[src/rtl/lgappg_sched_if.sv]
// rtl/lgappg_sched_if.sv - control, lattice-word input and window output bundle for lgappg_sched
interface lgappg_sched_if;
   logic         start;
   logic         busy;
   logic         done;
   logic         in_valid;
   logic         in_ready;
   logic [63:0]  in_data;
   logic         win_valid;
   logic         win_ready;
   logic [575:0] win_data;
   logic         win_odd;

   modport master (
      output start, in_valid, in_data, win_ready,
      input  busy, done, in_ready, win_valid, win_data, win_odd
   );

   modport slave (
      input  start, in_valid, in_data, win_ready,
      output busy, done, in_ready, win_valid, win_data, win_odd
   );
endinterface

[src/rtl/lgappg_sched.sv]
// rtl/lgappg_sched.sv - 3x3 word-window scheduler with wall boundary for the lattice-gas datapath
module lgappg_sched #(
   parameter int W_WORDS = 8,
   parameter int H_ROWS  = 8
) (
   input logic         clk,
   input logic         rst,
   lgappg_sched_if.slave bus
);
   localparam int NW = W_WORDS * H_ROWS;
   localparam int S  = 2 * W_WORDS + 3;
   localparam int CW = $clog2(NW + 1);
   localparam int FW = $clog2(W_WORDS + 2);
   localparam int XW = $clog2(W_WORDS);
   localparam int YW = $clog2(H_ROWS);

   localparam logic [CW-1:0] LAST_IDX   = CW'(NW - 1);
   localparam logic [CW-1:0] FIRST_LOAD = CW'(W_WORDS + 1);
   localparam logic [FW-1:0] FL_END     = FW'(W_WORDS + 1);
   localparam logic [XW-1:0] X_LAST     = XW'(W_WORDS - 1);
   localparam logic [YW-1:0] Y_LAST     = YW'(H_ROWS - 1);

   typedef enum logic [1:0] {IDLE, RUN, FLUSH, DONE} state_t;

   state_t          state_q, state_d;
   logic [CW-1:0]   in_cnt_q, in_cnt_d;
   logic [CW-1:0]   out_cnt_q, out_cnt_d;
   logic [FW-1:0]   fl_cnt_q, fl_cnt_d;
   logic [XW-1:0]   col_q, col_d;
   logic [YW-1:0]   row_q, row_d;
   logic [63:0]     store_q [S];
   logic [63:0]     store_d [S];
   logic [63:0]     store_nx [S];
   logic [575:0]    win_data_q, win_data_d;
   logic            win_valid_q, win_valid_d;
   logic            win_odd_q, win_odd_d;
   logic [575:0]    win_nx;

   logic slot_free, acc, fl_shift, hs, load;

   // store_nx is the store after this cycle's shift; index j holds the word shifted in j steps ago
   always_comb begin
      slot_free = !win_valid_q || bus.win_ready;
      acc       = (state_q == RUN) && bus.in_valid && slot_free;
      fl_shift  = (state_q == FLUSH) && (fl_cnt_q != FL_END) && slot_free;
      hs        = win_valid_q && bus.win_ready;
      load      = (acc && (in_cnt_q >= FIRST_LOAD)) || fl_shift;
      store_nx[0] = (state_q == RUN) ? bus.in_data : 64'd0;
      for (int j = 1; j < S; j++) begin
         store_nx[j] = store_q[j-1];
      end
   end

   // The centre of the window being loaded sits at store index W_WORDS+1; (row_q, col_q) track it
   for (genvar k = 0; k < 9; k++) begin : g_win
      localparam int  DR = k / 3 - 1;
      localparam int  DC = k % 3 - 1;
      localparam int  J  = W_WORDS + 1 - (DR * W_WORDS + DC);
      localparam bit  UP = (DR < 0);
      localparam bit  DN = (DR > 0);
      localparam bit  LF = (DC < 0);
      localparam bit  RT = (DC > 0);
      logic wall;
      assign wall = (UP && (row_q == '0)) || (DN && (row_q == Y_LAST)) ||
                    (LF && (col_q == '0)) || (RT && (col_q == X_LAST));
      assign win_nx[64*k +: 64] = wall ? 64'd0 : store_nx[J];
   end

   always_comb begin
      state_d     = state_q;
      in_cnt_d    = in_cnt_q;
      out_cnt_d   = out_cnt_q;
      fl_cnt_d    = fl_cnt_q;
      col_d       = col_q;
      row_d       = row_q;
      store_d     = store_q;
      win_data_d  = win_data_q;
      win_valid_d = win_valid_q;
      win_odd_d   = win_odd_q;

      case (state_q)
         IDLE: begin
            if (bus.start) begin
               state_d   = RUN;
               in_cnt_d  = '0;
               out_cnt_d = '0;
               fl_cnt_d  = '0;
               col_d     = '0;
               row_d     = '0;
               for (int j = 0; j < S; j++) begin
                  store_d[j] = 64'd0;
               end
            end
         end
         RUN: begin
            if (acc && (in_cnt_q == LAST_IDX)) state_d = FLUSH;
         end
         FLUSH: begin
            if (hs && (out_cnt_q == LAST_IDX)) state_d = DONE;
         end
         default: state_d = IDLE;
      endcase

      if (acc)      in_cnt_d  = in_cnt_q + CW'(1);
      if (fl_shift) fl_cnt_d  = fl_cnt_q + FW'(1);
      if (hs)       out_cnt_d = out_cnt_q + CW'(1);
      if (acc || fl_shift) store_d = store_nx;

      if (load) begin
         win_data_d  = win_nx;
         win_valid_d = 1'b1;
         win_odd_d   = row_q[0];
         if (col_q == X_LAST) begin
            col_d = '0;
            row_d = (row_q == Y_LAST) ? '0 : row_q + YW'(1);
         end else begin
            col_d = col_q + XW'(1);
         end
      end else if (hs) begin
         win_valid_d = 1'b0;
      end
   end

   always_ff @(posedge clk) begin
      if (rst) begin
         state_q     <= IDLE;
         in_cnt_q    <= '0;
         out_cnt_q   <= '0;
         fl_cnt_q    <= '0;
         col_q       <= '0;
         row_q       <= '0;
         win_data_q  <= '0;
         win_valid_q <= 1'b0;
         win_odd_q   <= 1'b0;
         for (int j = 0; j < S; j++) begin
            store_q[j] <= 64'd0;
         end
      end else begin
         state_q     <= state_d;
         in_cnt_q    <= in_cnt_d;
         out_cnt_q   <= out_cnt_d;
         fl_cnt_q    <= fl_cnt_d;
         col_q       <= col_d;
         row_q       <= row_d;
         win_data_q  <= win_data_d;
         win_valid_q <= win_valid_d;
         win_odd_q   <= win_odd_d;
         store_q     <= store_d;
      end
   end

   assign bus.in_ready  = (state_q == RUN) && slot_free;
   assign bus.busy      = (state_q == RUN) || (state_q == FLUSH);
   assign bus.done      = (state_q == DONE);
   assign bus.win_valid = win_valid_q;
   assign bus.win_data  = win_data_q;
   assign bus.win_odd   = win_odd_q;
endmodule

[src/flat_wrapper.sv]
// flat-port wrapper written by rule: the top's interface ports become plain ports
module lgappg_sched_flat 
#(
   parameter int W_WORDS = 8,
   parameter int H_ROWS  = 8
)
  (clk, rst, bus_start, bus_in_valid, bus_in_data, bus_win_ready, bus_busy, bus_done, bus_in_ready, bus_win_valid, bus_win_data, bus_win_odd);
  lgappg_sched_if bus_i ();
  input logic clk;
  input logic rst;
  input wire logic [$bits(bus_i.start)-1:0] bus_start;
  input wire logic [$bits(bus_i.in_valid)-1:0] bus_in_valid;
  input wire logic [$bits(bus_i.in_data)-1:0] bus_in_data;
  input wire logic [$bits(bus_i.win_ready)-1:0] bus_win_ready;
  output wire logic [$bits(bus_i.busy)-1:0] bus_busy;
  output wire logic [$bits(bus_i.done)-1:0] bus_done;
  output wire logic [$bits(bus_i.in_ready)-1:0] bus_in_ready;
  output wire logic [$bits(bus_i.win_valid)-1:0] bus_win_valid;
  output wire logic [$bits(bus_i.win_data)-1:0] bus_win_data;
  output wire logic [$bits(bus_i.win_odd)-1:0] bus_win_odd;
  assign bus_i.start = bus_start;
  assign bus_i.in_valid = bus_in_valid;
  assign bus_i.in_data = bus_in_data;
  assign bus_i.win_ready = bus_win_ready;
  assign bus_busy = bus_i.busy;
  assign bus_done = bus_i.done;
  assign bus_in_ready = bus_i.in_ready;
  assign bus_win_valid = bus_i.win_valid;
  assign bus_win_data = bus_i.win_data;
  assign bus_win_odd = bus_i.win_odd;
  lgappg_sched #(.W_WORDS(W_WORDS), .H_ROWS(H_ROWS)) u_core (.clk(clk), .rst(rst), .bus(bus_i));
endmodule
[config.mk]
export PLATFORM = asap7
export DESIGN_NAME = lgappg_sched_flat
export DESIGN_NICKNAME = d
export VERILOG_FILES = /design/src/rtl/lgappg_sched_if.sv /design/src/rtl/lgappg_sched.sv /design/src/flat_wrapper.sv
export SDC_FILE = /design/constraint.sdc
export NUM_CORES = 2
export LEC_CHECK = 0
export BUFFER_PORTS_ARGS = -buffer_cell BUFx2_ASAP7_75t_R
export CAP_MARGIN = 20
export CORE_MARGIN = 2.5
export CORE_UTILIZATION = 37
export CORNER = WC
export DETAILED_ROUTE_END_ITERATION = 16
export GPL_TIMING_DRIVEN = 0
export SLEW_MARGIN = 20
export SYNTH_ARGS = -nofsm -noshare
export SYNTH_HDL_FRONTEND = slang
export SYNTH_SLANG_ARGS = --single-unit
[constraint.sdc]
# times in ps, capacitances in fF
create_clock -name clk -period 490 [get_ports clk]
set_clock_uncertainty 20 [all_clocks]
set_input_delay 49 -clock clk [delete_from_list [all_inputs] [get_ports clk]]
set_output_delay 49 -clock clk [all_outputs]
set_load 1 [all_outputs]
# After elaboration in Yosys (flattened, before gate mapping)
# Cells that the tools add are included.
[op_classes] addsub=5 n_mul=0 n_div=0 order_cmp=1 n_eq_ne=11 n_shift=0 n_mux=34 bitwise_logic=0 n_reduce_logical=38
[ops] op="1216-bit 2-to-1 mux" count=3
[ops] op="64-bit 2-to-1 mux" count=9
[ops] op="7-bit 2-to-1 mux" count=4
[ops] op="3-bit 2-to-1 mux" count=9
[ops] op="2-bit nonzero test" count=11
[ops] op="7-bit by 1-bit adder with 7-bit output (second input constant)" count=2
[ops] op="7-bit by 6-bit == test with 1-bit output (second input constant)" count=2
[ops] op="4-bit 2-to-1 mux" count=3
[ops] op="2-bit AND reduction" count=5
[ops] op="1-bit logical AND" count=9
[ops] op="1-bit logical OR" count=8
[ops] op="7-bit by 4-bit >= comparator with 1-bit output (second input constant)" count=1
[ops] op="3-bit by 1-bit adder with 3-bit output (second input constant)" count=2
[ops] op="3-bit == test (second input constant)" count=2
[ops] op="3-bit logical NOT" count=2
[ops] op="2-bit 2-to-1 mux" count=3
[ops] op="2-bit one-hot mux with 3 select lines" count=1
[ops] op="4-bit by 1-bit adder with 4-bit output (second input constant)" count=1
[ops] op="2-bit == test (second input constant)" count=2
[ops] op="2-bit by 1-bit inequality test with 1-bit output (second input constant)" count=2
[ops] op="4-bit inequality test (second input constant)" count=1
[ops] op="3-bit AND reduction" count=1
[ops] op="2-bit by 1-bit == test with 1-bit output (second input constant)" count=1
[ops] op="2-bit logical NOT" count=1
[ops] op="other kinds (3)" count=4
[word_totals] reg_bits=1756 latchBits=0 ram_bits=0 mem_bits_ro=0 in_bits=69 output_inout_bits=581 word_cells=116 n_memories=0

# Longest topological paths before layout
[logic_depth] word_depth=7 mapped_depth=11 mapped_depth_nobuf=5

# Least setup slack after synthesis
# No wires, ideal clock.
[synth_path] path_type="reg2reg" start="register u_core.state_q[0]" end="register u_core.store_q, in the netlist u_core.store_nx[192]" setup_time_ps=28.1 arrival_time_ps=460.2 required_ps=441.9 path_slack_ps=-18.3 stages_incl_launch_ff=11 path_buffers=5 period_less_slack_ps=508.3 path_cell_list="DFFHQNx1 -> INVx1 -> AND4x1 -> BUFx2 -> AOI21x1 -> BUFx6f -> BUFx6f -> BUFx4f -> BUFx4f -> OAI22x1 -> AND2x2"
[synth_between] elab_chain_len=6 elab_cells_between_ends=12 classes_between="2 x eq/ne; 1 x mux; 9 x reduce/logical"
[synth_lines] item="start, declared" line_no="lgappg_sched.sv:25" text="state_t state_q, state_d;"
[synth_lines] item="start signal, assigned" line_no="lgappg_sched.sv:139" text="state_q <= state_d;"
[synth_lines] item="2-bit by 1-bit == test with 1-bit output / 2-bit == test (equally long branches)" line_no="lgappg_sched.sv:44, lgappg_sched.sv:45"
[synth_lines] item="1-bit logical AND, on equally long branches (2 in series)" line_no="lgappg_sched.sv:44, lgappg_sched.sv:45"
[synth_lines] item="1-bit logical OR" line_no="lgappg_sched.sv:107" text="if (acc || fl_shift) store_d = store_nx;"
[synth_lines] item="2-bit nonzero test (no line)"
[synth_lines] item="2-bit AND reduction (no line)"
[synth_lines] item="end signal, assigned" line_no="lgappg_sched.sv:148" text="store_q <= store_d;"
[synth_lines] item="end, declared" line_no="lgappg_sched.sv:31" text="logic [63:0] store_q [S];"
# Parallel ways exist; a longest one is shown, timed or not.
# A chain may end at the register's enable or synchronous reset.

# Worst setup path after layout
[layout_path] start="register u_core.fl_cnt_q[1]" end="register u_core.store_q, in the netlist u_core.store_nx[42]"
[layout_between] elab_chain_len=6 elab_cells_between_ends=8 classes_between="1 x eq/ne; 1 x mux; 6 x reduce/logical"
[layout_lines] item="start, declared" line_no="lgappg_sched.sv:28" text="logic [FW-1:0] fl_cnt_q, fl_cnt_d;"
[layout_lines] item="start signal, assigned" line_no="lgappg_sched.sv:142" text="fl_cnt_q <= fl_cnt_d;"
[layout_lines] item="4-bit inequality test (*)" line_no="lgappg_sched.sv:45" text="fl_shift = (state_q == FLUSH) && (fl_cnt_q != FL_END) && slot_free;"
[layout_lines] item="1-bit logical AND (*) (2 in series)" line_no="lgappg_sched.sv:45"
[layout_lines] item="1-bit logical OR (*)" line_no="lgappg_sched.sv:107"
[layout_lines] item="2-bit nonzero test (no line)"
[layout_lines] item="2-bit AND reduction (no line)"
# Mark *: on every way between the ends. The rest lies on a longest branch, timed or not.

==> flow_metrics.tcl <==
set metrics [dict create \
    status "finished, violations left" \
    violations "negative setup slack" \
    ys_ff_latch 1756 \
    yosysUniqueCellTypes 35 \
    vias_per_cell 7.80 \
    ir_drop_uv 4360 \
    setup_violations 1735 \
    p_per_area_nw_per_um2 5880 \
    syn-cell-area_um2 1040 \
    insertion_delay_ps 148 \
    clockBufferDepth 3 \
    synthAdderAreaFrac 0 \
    drt_iter0_drc 1656 \
    slowest_delay_ps 84 \
    cts-htree-levels 3 \
    dp_slack_ps -118 \
    worst_pin_slew_ps 191 \
    reg2reg_depth 9 \
    synthSimpleGateAreaFrac 0.168 \
    die_h_um 58.1 \
    synth_comb_area_leader "compound AO/OA/AOI/OAI gates" \
    grt_max_degree 25 \
    initial_utilization 0.373 \
    grt_pass1_wl_mm 41.4 \
    maxCapViolations 0 \
    crit_path_end_kind "register" \
    hold_ws_ps 26.6 \
    avgRoutedWirePerCell_um 3.33 \
    cp_max_fo 10 \
    startpoint_type "register" \
    cp_cell_sequence "INVx2 -> OR4x1 -> BUFx6f -> AO221x1 -> BUFx6f -> BUFx3 -> BUFx3 -> OAI22x1 -> AND2x2" \
    vias 69200 \
    holdPathEnd "u_core.store_nx[1098]" \
    grt_overflow 0 \
    synth_area_leaders "DFFHQNx1 49%, OAI22x1 15%, AND2x2 9.2%" \
    hold-path-cell-count 7 \
    routed_wl_mm 29.6 \
    critical_path_class "reg2reg" \
    rsz0062_at_grt "true" \
    cp_slowest_cell "DFFHQNx1" \
    min-delay-start "bus_in_data[10]" \
    r2r_slack_ps -62 \
    cts_tree "done" \
    synth.avg_cell_area_um2 0.144 \
    syn_inst 7244 \
    synth_xor_area_frac 0.000308 \
    arrival_ps 647 \
    fin_crit_sh 1.13 \
    synth_top_area_cell "DFFHQNx1" \
    fin_nets 8275 \
    portBuffers 648 \
    synth_top_area_frac 0.492 \
    leakage_nw 17600 \
    dp.final_hpwl_mm 23.2 \
    setup_ws_ps -62.2 \
    synth_nets 7313 \
    r2r_end "u_core.store_nx[42]" \
    relSlewSlack 0.402 \
    ant_nets 0 \
    placed_cells 8479 \
    grt_usage 0.101 \
    clk_pin_slew_worst_paths_ps 22 \
    drc_errors 0 \
    first_pass_iters 4 \
    diodes 0 \
    yosys_warnings 1 \
    slew_violations 0 \
    ioPinCount 650 \
    hold_viol 0 \
    ys_seq_area_frac 0.492 \
    crit_required_ps 585 \
    num_rows 195 \
    fp.dieW_um 58.1 \
    cts_inserted_buffers 100 \
    maxClockFrequency_mhz 1810 \
    syn_to_final_growth_pct 15.0 \
    r2r_start "u_core.fl_cnt_q[1]" \
    synth-compound-area-share 0.230 \
    clock-sinks 1756 \
    gp_congestion 0.592 \
    grt_pass1_vias 62400 \
    dieArea_um2 3370 \
    coreArea_um2 2790 \
    worst-path-buf-inv 5 \
    critPathTopFamily "buffers and inverters" \
    stdcell_count 8880 \
    drive_gt1_frac 0.410 \
    clockRootBuffer "BUFx16f" \
    finalCriticalPeriod_ps 552 \
    min_path_type "in2reg" \
]
[logic make-up after synthesis]
kind of cell | after synthesis
buffers and inverters | 1696
xor gates and xnor gates | 2
and+or+nand+nor | 1999
DFF | 1756
AOI/OAI and AO/OA | 1791
[per-stage QoR]
stage | util | power [mW] | setup TNS, ps | area [µm²]
floorplan | - | 3.78 | 0 | 1040
global placement | 0.397 | 3.85 | -119784 | 1110
detailed placement | 0.397 | 3.85 | -125507 | 1110
CTS | 0.429 | 7.05 | -78557 | 1200
global route | 0.429 | 7.17 | -95659 | 1200
finish | 0.429 | 7.04 | -69974 | 1200
[tightest hold or removal path, stage by stage]
cell and delay [ps]:
BUFx2 23, BUFx2 26, BUFx2 27, BUFx2 29, NAND2x1 19, OA21x2 28
NOR2x1 12
[cells in the final DEF (no fill, tap or decap), types with 76 or more instances in the layout]
master / instances
BUFx2: 1619
AO32x1: 385
BUFx12f: 77
NAND2x1: 268
BUFx24: 109
AND2x2: 1094
AOI21x1: 142
INVx1: 598
BUFx6f: 77
BUFx3: 168
NOR2x1: 397
OR3x1: 143
OA21x2: 76
OAI22x1: 1088
DFFHQNx1: 1756
[synthesized netlist by cell type]
master / n
AND3x1: 76
BUFx2: 869
AO221x1: 1
INVx2: 2
NOR2x1: 397
XNOR2x2: 1
NAND2x1: 268
AOI22x1: 1
AOI211x1: 3
BUFx5: 6
AND5x1: 1
AOI21x1: 142
OA21x2: 76
AO32x1: 385
OAI22x1: 1088
INVx1: 599
AO21x1: 13
OR2x2: 3
BUFx6f: 28
BUFx4f: 28
OA211x2: 71
XOR2x2: 1
NAND3x1: 1
AO31x2: 1
AOI221x1: 1
AND4x1: 4
AND3x2: 1
OR4x1: 7
AND2x2: 1097
BUFx12f: 14
DFFHQNx1: 1756
OR3x1: 143
OAI21x1: 9
BUFx3: 150
OR5x1: 1
[how the worst max path moves through the flow]
stage	end	slack [ps]	startpoint	depth (start not counted)
2_1_floorplan	u_core.store_nx[256]	0.2	u_core.fl_cnt_q[2]	10
3_3_place_gp	u_core.bus.win_data[336]	-115	u_core.state_q[0]	9
3_5_place_dp	u_core.bus.win_data[338]	-118	u_core.state_q[0]	9
4_1_cts	u_core.store_nx[352]	-67	u_core.fl_cnt_q[2]	10
5_1_grt	u_core.store_nx[342]	-76	u_core.fl_cnt_q[1]	10
6_report	u_core.store_nx[42]	-62	u_core.fl_cnt_q[1]	9
[flip-flops by register name, summed over array words and instances (netlist names)]
signal	cells
u_core.bus.win_data	576
u_core.bus.win_odd	1
u_core.bus.win_valid	1
u_core.col_q	3
u_core.fl_cnt_q	4
u_core.in_cnt_q	7
u_core.out_cnt_q	7
u_core.row_q	3
u_core.state_q	2
u_core.store_nx	1152
[report_power, final]
| group | switching (mW) | internal (mW) | total, mW |
|---|---|---|---|
| combinational | 0.273 | 0.122 | 0.407 |
| sequential | 0.00757 | 3.35 | 3.37 |
| clock | 1.23 | 2.03 | 3.26 |
| total | 1.51 | 5.51 | 7.04 |
[per-layer routing]
metal / track usage / routed length, µm / vias up
M4: 0.0331 / 2600 / 607
M6: 0 / 0 / 0
M7: 0 / 0 / -
M5: 0.0162 / 825 / 4
M2: 0.215 / 10900 / 39200
M1: - / - / 26000
M3: 0.224 / 15300 / 3397
[layout make-up]
class	instances	area, µm²
clock buffers	160	55.8
clock inverters	29	4.61
flip-flops and latches	1756	512
plain buffers	1015	92.0
fillers	13000	1590
repair buffers	940	74.3
inverters	601	26.3
well taps	587	17.1
multi-input cells	3792	415
[repair_timing]
item,CTS,global route
hold buffers,221,0
hold endpoints to repair,143,0
pin swaps,71,18
setup buffers,47,5
endpoints found under the setup margin,1742,1746
gates cloned,19,0
resized for setup,268,45
Note: power is estimated with default switching activity, not from simulation.
